===== src/rtl/lift_pkg.sv =====
// Shared floor constants and types for the lift call queue.
package lift_pkg;

  localparam int FLOORS  = 8;
  localparam int FLOOR_W = 3;

  typedef logic [FLOOR_W-1:0] floor_t;

endpackage


===== src/rtl/lift_call_fifo.sv =====
// Synchronous call FIFO of floor numbers with flush, occupancy count and full flag.
module lift_call_fifo
  import lift_pkg::*;
#(
  parameter int DEPTH = 4
) (
  input  logic       clk,
  input  logic       reset,
  input  logic       flush,
  input  logic       push,
  input  floor_t     push_floor,
  input  logic       pop,
  output floor_t     head,
  output logic [3:0] count,
  output logic       full
);

  localparam int PTR_W = (DEPTH > 1) ? $clog2(DEPTH) : 1;

  floor_t           mem [DEPTH];
  logic [PTR_W-1:0] wr_ptr;
  logic [PTR_W-1:0] rd_ptr;
  logic             do_push;
  logic             do_pop;
  logic [3:0]       count_next;

  function automatic logic [PTR_W-1:0] ptr_inc(input logic [PTR_W-1:0] p);
    return (p == PTR_W'(DEPTH - 1)) ? '0 : p + PTR_W'(1);
  endfunction

  // A push into a full FIFO is legal only when the head leaves in the same cycle.
  assign do_pop  = pop & (count != 4'd0);
  assign do_push = push & (~full | do_pop);
  assign head    = (count != 4'd0) ? mem[rd_ptr] : '0;

  // Occupancy after this cycle's push/pop.
  always_comb begin
    count_next = count;
    case ({do_push, do_pop})
      2'b10:   count_next = count + 4'd1;
      2'b01:   count_next = count - 4'd1;
      default: count_next = count;
    endcase
  end

  // Pointer, count and full-flag state.
  always_ff @(posedge clk) begin
    if (reset) begin
      wr_ptr <= '0;
      rd_ptr <= '0;
      count  <= 4'd0;
      full   <= 1'b0;
    end else if (flush) begin
      wr_ptr <= '0;
      rd_ptr <= '0;
      count  <= 4'd0;
      full   <= 1'b0;
    end else begin
      if (do_push) begin
        wr_ptr <= ptr_inc(wr_ptr);
      end
      if (do_pop) begin
        rd_ptr <= ptr_inc(rd_ptr);
      end
      count <= count_next;
      full  <= (count_next == 4'(DEPTH));
    end
  end

  // Storage; contents are don't-care while the count says empty.
  always_ff @(posedge clk) begin
    if (do_push && !reset && !flush) begin
      mem[wr_ptr] <= push_floor;
    end
  end

endmodule


===== src/rtl/lift_call_queue.sv =====
// Lift floor-call queue: press capture, lowest-floor push selection and FIFO hand-off.
// Optional build macro LIFT_CALL_DEBOUNCE_EN replaces edge detection with a per-floor debouncer.
module lift_call_queue
  import lift_pkg::floor_t;
#(
  parameter int FLOORS          = lift_pkg::FLOORS,
  parameter int DEPTH           = 4,
  parameter int DEBOUNCE_CYCLES = 4
) (
  input  logic              clk,
  input  logic              reset,
  input  logic [FLOORS-1:0] btn,
  input  logic              emergency_stop,
  input  logic              req_ready,
  output floor_t            req_floor,
  output logic              req_valid,
  output logic [FLOORS-1:0] pending,
  output logic [3:0]        queue_count,
  output logic              full
);

  if (FLOORS < 1 || FLOORS > 8) begin : g_bad_floors
    $error("lift_call_queue: FLOORS must be 1..8");
  end
  if (DEPTH < 2 || DEPTH > 8 || (DEPTH & (DEPTH - 1)) != 0) begin : g_bad_depth
    $error("lift_call_queue: DEPTH must be a power of two in 2..8");
  end
  if (DEBOUNCE_CYCLES < 1) begin : g_bad_debounce
    $error("lift_call_queue: DEBOUNCE_CYCLES must be at least 1");
  end

  logic [FLOORS-1:0] captured;
  logic [FLOORS-1:0] press;
  logic [FLOORS-1:0] candidate;
  logic [FLOORS-1:0] push_mask;
  logic [FLOORS-1:0] pop_mask;
  logic              sel_found;
  floor_t            sel_floor;
  logic              push;
  logic              pop;
  floor_t            head;
  logic [3:0]        count;
  logic              fifo_full;

`ifdef LIFT_CALL_DEBOUNCE_EN
  localparam int CNT_W = $clog2(DEBOUNCE_CYCLES + 1);

  logic [CNT_W-1:0] db_cnt [FLOORS];

  // A press fires on the sample that brings the run of highs up to DEBOUNCE_CYCLES.
  always_comb begin
    press = '0;
    for (int i = 0; i < FLOORS; i++) begin
      press[i] = btn[i] && (db_cnt[i] == CNT_W'(DEBOUNCE_CYCLES - 1));
    end
  end

  // Saturating run-length counters; keep counting during emergency stop.
  always_ff @(posedge clk) begin
    if (reset) begin
      for (int i = 0; i < FLOORS; i++) begin
        db_cnt[i] <= '0;
      end
    end else begin
      for (int i = 0; i < FLOORS; i++) begin
        if (!btn[i]) begin
          db_cnt[i] <= '0;
        end else if (db_cnt[i] != CNT_W'(DEBOUNCE_CYCLES)) begin
          db_cnt[i] <= db_cnt[i] + CNT_W'(1);
        end
      end
    end
  end
`else
  logic [FLOORS-1:0] btn_prev;

  assign press = btn & ~btn_prev;

  // Previous button sample; keeps tracking through emergency stop.
  always_ff @(posedge clk) begin
    if (reset) begin
      btn_prev <= '0;
    end else begin
      btn_prev <= btn;
    end
  end
`endif

  assign req_valid   = (count != 4'd0);
  assign req_floor   = head;
  assign queue_count = count;
  assign full        = fifo_full;
  assign pop         = req_valid & req_ready & ~emergency_stop;
  // Pre-pop pending: a floor leaving the head this cycle re-enters one cycle later.
  assign candidate   = captured & ~pending;
  assign push        = sel_found & ~emergency_stop & (~fifo_full | pop);

  // Lowest-index candidate wins; scan downward so the last hit is the lowest.
  always_comb begin
    sel_found = 1'b0;
    sel_floor = '0;
    for (int i = FLOORS - 1; i >= 0; i--) begin
      sel_floor = candidate[i] ? floor_t'(i) : sel_floor;
      sel_found = sel_found | candidate[i];
    end
  end

  // One-hot views of the pushed and popped floors.
  always_comb begin
    push_mask = '0;
    pop_mask  = '0;
    for (int i = 0; i < FLOORS; i++) begin
      push_mask[i] = push && (sel_floor == floor_t'(i));
      pop_mask[i]  = pop && (head == floor_t'(i));
    end
  end

  // Captured calls persist until pushed; pending mirrors FIFO contents.
  always_ff @(posedge clk) begin
    if (reset) begin
      captured <= '0;
      pending  <= '0;
    end else if (emergency_stop) begin
      captured <= '0;
      pending  <= '0;
    end else begin
      captured <= (captured & ~push_mask) | press;
      pending  <= (pending & ~pop_mask) | push_mask;
    end
  end

  lift_call_fifo #(
    .DEPTH(DEPTH)
  ) u_fifo (
    .clk       (clk),
    .reset     (reset),
    .flush     (emergency_stop),
    .push      (push),
    .push_floor(sel_floor),
    .pop       (pop),
    .head      (head),
    .count     (count),
    .full      (fifo_full)
  );

endmodule

===== config.mk =====
export PLATFORM = ihp-sg13g2
export DESIGN_NAME = lift_call_queue
export DESIGN_NICKNAME = d
export VERILOG_FILES = /design/src/rtl/lift_pkg.sv /design/src/rtl/lift_call_fifo.sv /design/src/rtl/lift_call_queue.sv
export SDC_FILE = /design/constraint.sdc
export NUM_CORES = 1
export LEC_CHECK = 0
export BUFFER_PORTS_ARGS = -buffer_cell sg13g2_buf_2
export CORE_MARGIN = 22
export CORE_UTILIZATION = 30
export DETAILED_ROUTE_END_ITERATION = 8
export MAX_ROUTING_LAYER = Metal4
export PLACE_DENSITY = 0.48
export SLEW_MARGIN = 30
export SYNTH_ARGS = -nofsm -noshare
export SYNTH_HDL_FRONTEND = slang
export SYNTH_SLANG_ARGS = --single-unit

===== constraint.sdc =====
create_clock -name clk -period 1.6 [get_ports clk]
set_input_delay 0.32 -clock clk [delete_from_list [all_inputs] [get_ports clk]]
set_output_delay 0.32 -clock clk [all_outputs]
set_load 0.02 [all_outputs]

==> results of run 1 <==
metal layers:
metal	up-vias	routed length, um	track usage
Metal4	0	86	0
Metal5	-	0	-
Metal2	824	4604	0.1087
Metal3	25	3944	0.07537
Metal1	1039	-	-
registers in the layout, indices dropped and copies added, names as in the netlist, named ones only:
| signal | count |
|---|---|
| u_fifo.rd_ptr | 2 |
| u_fifo.count | 4 |
| pending | 8 |
| u_fifo.mem | 12 |
| captured | 8 |
| btn_prev | 8 |
| u_fifo.wr_ptr | 2 |
| u_fifo.full | 1 |
layout make-up:
cell class / count / area [um2]
Multi-Input combinational cell: 177 / 1985
Clock buffer: 9 / 130.6
Clock inverter: 1 / 5.443
Fill cell: 936 / 9041
Inverter: 11 / 61.69
Tie cell: 47 / 341.1
Timing Repair Buffer: 43 / 362.9
Sequential cell: 47 / 2302
per-stage QoR:
| step | area [um2] | hold slack, ps |
|---|---|---|
| 2_1_floorplan | 4768 | 278.3 |
| 3_3_place_gp | 5033 | 291.7 |
| 3_5_place_dp | 5033 | 303.6 |
| 4_1_cts | 5169 | 231.6 |
| 5_1_grt | 5189 | 219.8 |
| 6_report | 5189 | 237.3 |
critical path: stages (launching register included):
cell and delay, ps:
dfrbpq_1 250, nor4_2 220, inv_2 140, and2_2 170
buf_2 120
logic make-up (layout without fill, tap and decap cells):
family | Yosys count | count (layout) | share of synthesized area
AOI/OAI and AO/OA | 49 | 49 | 0.1105
DFF | 47 | 47 | 0.5192
buffers and inverters | 19 | 64 | 0.03273
other | 1 | 47 | 0.001637
and+or+nand+nor | 108 | 108 | 0.2426
muxes | 17 | 17 | 0.08347
xor gates and xnor gates | 3 | 3 | 0.009820
report_power, final:
group / total (mW) / internal [mW] / switching, mW
sequential: 1.71 / 1.68 / 0.0269
clock: 0.465 / 0.209 / 0.255
combinational: 0.267 / 0.121 / 0.146
total: 2.44 / 2.01 / 0.428
cell usage in the layout (no fill, tap or decap), types with 4 or more instances in the layout:
master    count
or4_2         5
a221oi_1      5
nand2_1       9
inv_1        11
nand2b_1     12
nand3_1       7
a21o_1        4
a21oi_1      16
nor3_1        5
nor2b_1      18
tiehi        47
buf_4         9
and2_1        5
mux2_1       13
nand3b_1      4
buf_2        28
o21ai_1      22
buf_1        15
dfrbpq_1     47
nor2_1       17
worst paths after layout:
| path | end | slack (ps) | cells past startpoint | startpoint |
|---|---|---|---|---|
| hold / removal | btn_prev[7]$_SDFF_PP0_ | 240 | 2 | btn[7] |
| hold reg to reg | captured[3]$_SDFF_PP0_ | 310 | 2 | captured[3]$_SDFF_PP0_ |
| setup reg to reg | u_fifo.mem[1][1]$_DFFE_PP_ | 180 | 5 | pending[3]$_SDFF_PP0_ |
| setup / recovery | req_floor[1] | 150 | 4 | u_fifo.count[2]$_SDFF_PP0_ |
repair_timing:
action                     CTS  global route
setup buffers                0             2
setup endpoints to repair    0             2
gates resized for setup      0             2
==> impl_metrics.yaml, run 1 <==
outcome:
  status: "finished, final reports clean"
timing:
  fin_skew_ps: 8.949
  layout_setup_ws_ps: 146.4
  fin_setup_tns_ps: 0
  relSlewSlack: 0.8597
  setup_viol: 0
  post-route-period-util: 0.9085
  rsz0062_at_grt: "no"
  fmax_mhz: 687.9
  post-route-min-period_ps: 1454
  worstMarginPinSlew_ps: 351.7
  slew_viol_final: 0
  drv_fanout: 0
  finalHoldViolCount: 0
finish:
  finalNetCount: 348
  syn2layout_area_growth_pct: 17.02
  layout.cells.non_filler: 335
  drive_gt1_frac: 0.1582
  finish.utilization: 0.3647
  antenna_cells: 0
grt:
  grt.overflow.total: 0
  grt_pass1_vias: 2049
  grtUsageTotal: 0.06263
  antenna_found_initial: 0
  grt_max_degree: 9
  grt_pass1_wl_mm: 13.36
logic_synthesis:
  syn_area_um2: 4434
  yosys-top-cells-count: "47 x dfrbpq_1, 22 x o21ai_1, 18 x nor2b_1"
  ys_ff_latch: 47
  ys_types: 38
  synth_cells: 244
  synth_top_area_share: 0.5192
  yosysMostFrequentCell: "dfrbpq_1"
  syn_avg_cell_area_um2: 18.17
  yosysSeqAreaShare: 0.5192
  synthTopCellsByArea: "dfrbpq_1 52%, mux2_1 5.3%, o21ai_1 4.5%, nor2b_1 3.7%, a21oi_1 3.3%"
  yosysTopAreaCell: "dfrbpq_1"
  ys_warn_count: 1
  synth-main-ff-cell: "dfrbpq_1"
cts:
  clockRootBuffer: "buf_4"
  cts-hold-fix-buffers: 0
  cts_tree: "done"
  path_clk_slew_ps: 50
  clock_path_buffers: 2
  cts_buffers: 9
  clock_latency_ps: 230
  cts.htree.levels: 3
  cts_sinks: 47
power:
  max-vdd-ir-drop_mv: 11.99
  power_mw: 2.438
  p_leak_nw: 579.7
  cellPowerDensity_nw_per_um2: 469.8
worst_setup_path:
  cp_max_fo: 8
  arrival_ps: 1130
  crit_type: "flip-flop to output port"
  worstSetupStartpointType: "flip-flop"
  cp-end-kind: "output port"
  crit_required_ps: 1280
route:
  vias: 1888
  drtPass1Iterations: 4
  wl_per_cell_um: 25.77
  drt-vias-per-instance: 5.636
  wirelength_mm: 8.634
  drcViolationCount: 0
  drt_iter0_markers: 57
  ant_nets: 0
place:
  place.port_buffers: 28
  placed_cells: 323
  place_congestion: 0.5900
  dp_slack_ps: 174.9
  dp_hpwl_mm: 6.719
die:
  coreArea_um2: 14230
  taps: 0
  initial_core_util: 0.3116
  die_w_um: 165.6
  placement_rows: 31
  die_area_um2: 27420
  io_pins: 29
  die_y_um: 165.6
worst_hold_path:
  hold_path_class: "input port to flip-flop"
job:
  maxCapViolCount: 0
Note: power is estimated with default switching activity, not from simulation.
==> run 2: changes to the inputs <==
- CAP_MARGIN: unset -> 15
- CELL_PAD_IN_SITES_DETAIL_PLACEMENT: unset -> 2
- CELL_PAD_IN_SITES_GLOBAL_PLACEMENT: unset -> 2
- CORE_ASPECT_RATIO: unset -> 0.8
- PLACE_DENSITY: 0.48 -> 0.64
==> run 2 against run 1 <==
Compared with the run above:
- sequential share of layout area is essentially flat
- hold slack worse by 3.9 ps
- total power rose by 0.42%
- utilization down 0.33 points
- sequential power barely moved
- global-route usage grew 0.48 points
- maximum frequency is 0.27% higher
- critical path type unchanged
==> impl_metrics.yaml, run 2 (synthesis results as in run 1) <==
outcome:
  status: "finished, final reports clean"
cts:
  clock_latency_ps: 240
  clockRootBuffer: "buf_4"
  cts_buffers: 9
  cts_tree: "done"
  cts_sinks: 47
  path_clk_slew_ps: 50
  cts.htree.levels: 3
  clock_path_buffers: 2
power:
  clkPwrFrac: 0.192
  pwr-share-comb: 0.110
  seqPwrFrac: 0.698
  p_sw_mw: 0.4387
  power_mw: 2.448
  cellPowerDensity_nw_per_um2: 471.3
  p_int_mw: 2.009
  p_leak_nw: 580.1
  max-vdd-ir-drop_mv: 2.865
  sw_frac_of_total: 0.1792
place:
  placed_area_um2: 5033
  dp_slack_ps: 131.2
  place.port_buffers: 28
  place_congestion: 0.5852
  dp_hpwl_mm: 7.486
worst_setup_path:
  path_cells: "nor4_2 -> inv_2 -> and2_1 -> buf_2"
  slowest_delay_ps: 240
  crit_required_ps: 1280
  worstSetupStartpointType: "flip-flop"
  reg2regPathDepth: 5
  cp_max_fo: 8
  r2r_slack_ps: 170
  arrival_ps: 1130
  rr_startpoint: "captured[2]$_SDFF_PP0_"
  cp-end-kind: "output port"
  r2r-end: "u_fifo.mem[1][2]$_DFFE_PP_"
  crit_type: "flip-flop to output port"
  crit_slowest_cell: "dfrbpq_1"
job:
  maxCapViolCount: 0
timing:
  post-route-min-period_ps: 1450
  setup_viol: 0
  layout_setup_ws_ps: 150.2
  fin_setup_tns_ps: 0
  post-route-period-util: 0.9061
  drv_fanout: 0
  slew_viol_final: 0
  relSlewSlack: 0.8633
  fmax_mhz: 689.8
  worstMarginPinSlew_ps: 342.8
  fin_skew_ps: 4.376
  finalHoldViolCount: 0
  rsz0062_at_grt: "no"
route:
  wirelength_mm: 9.417
  drcViolationCount: 0
  vias: 1904
  drt_iter0_markers: 65
  drtPass1Iterations: 4
  wl_per_cell_um: 28.03
  ant_nets: 0
  drt-vias-per-instance: 5.667
finish:
  final_cell_mix: "47 x dfrbpq_1, 47 x tiehi, 28 x buf_2, 22 x o21ai_1, 18 x nor2b_1"
  syn2layout_area_growth_pct: 17.14
  drive_gt1_frac: 0.1548
  largest_reg_flops: 12
  regMostFlops: "u_fifo.mem"
  fillCellCount: 1002
  antenna_cells: 0
  stdcell_area_um2: 5195
  finalNetCount: 349
die:
  initial_core_util: 0.3084
  taps: 0
  die_w_um: 179.9
  coreArea_um2: 14380
  die_area_um2: 27480
  die_y_um: 152.7
  io_pins: 29
  placement_rows: 28
grt:
  grtUsageTotal: 0.06741
  antenna_found_initial: 0
  grt_pass1_wl_mm: 14.79
  grt_pass1_vias: 2217
  grt.overflow.total: 0
  grt_max_degree: 9
worst_hold_path:
  min_path_cells: 2
  hold_end: "btn_prev[5]$_SDFF_PP0_"
  holdCritStartpoint: "btn[5]"
  hold_path_class: "input port to flip-flop"
## run 2: cell types whose count changed in the layout (fill, tap and decap cells not counted)
cell	delta
and2_1	+1
and2_2	-1
buf_1	+1
## run 2: worst max-delay path by stage
stage,slack [ps],endpoint,depth (start not counted),start
2_1_floorplan,240,u_fifo.mem[1][1]$_DFFE_PP_,6,u_fifo.count[0]$_SDFF_PP0_
3_3_place_gp,160,u_fifo.mem[1][1]$_DFFE_PP_,6,emergency_stop
3_5_place_dp,130,u_fifo.mem[1][1]$_DFFE_PP_,6,emergency_stop
4_1_cts,30,req_floor[0],5,u_fifo.count[2]$_SDFF_PP0_
5_1_grt,10,req_floor[1],4,u_fifo.count[2]$_SDFF_PP0_
6_report,150,req_floor[1],4,u_fifo.count[2]$_SDFF_PP0_
## run 2: power groups by stage
stage	clock network [mW]	logic, mW	registers [mW]
floorplan	0	0.192	1.72
global placement	0	0.264	1.73
detailed placement	0	0.267	1.73
CTS	0.500	0.268	1.71
global route	0.542	0.300	1.71
finish	0.471	0.269	1.71
## run 2: worst max-delay path: cells and delay by family, from the launching register on
family / cells / cell delay [ps]
buf+inv: 2 / 260
simple gates: 2 / 400
flops: 1 / 240
## run 2: layout make-up
cell class | instances | area [um2] | share of cell area
multi-input combinational | 177 | 1983 | 0.3818
clock buffer | 9 | 130.6 | 0.02515
timing repair buffer | 44 | 370.1 | 0.07125
tie | 47 | 341.1 | 0.06567
inverter | 11 | 61.69 | 0.01188
sequential | 47 | 2302 | 0.4432
clock inverter | 1 | 5.443 | 0.001048
## run 2: per-layer routing
layer   track usage  up-vias  wire length (um)
Metal1            -     1040                 -
Metal2       0.1109      860              4815
Metal3      0.08642        4              4568
Metal4            0        0                33
Metal5            -        -                 0
## run 2: metrics by stage
step	utilization	hold slack [ps]	std cells
after CTS	0.3595	217.1	333
after detailed placement	0.3501	297.6	323
after global routing	0.3613	201.3	336
final	0.3613	233.4	336
after global placement	0.3501	291.9	323
after floorplan	-	278.3	290
## run 2: repair_timing
action,CTS,global route
endpoints found under the setup margin,0,2
setup buffers,0,3
hold buffers,0,0
gates resized for setup,0,1
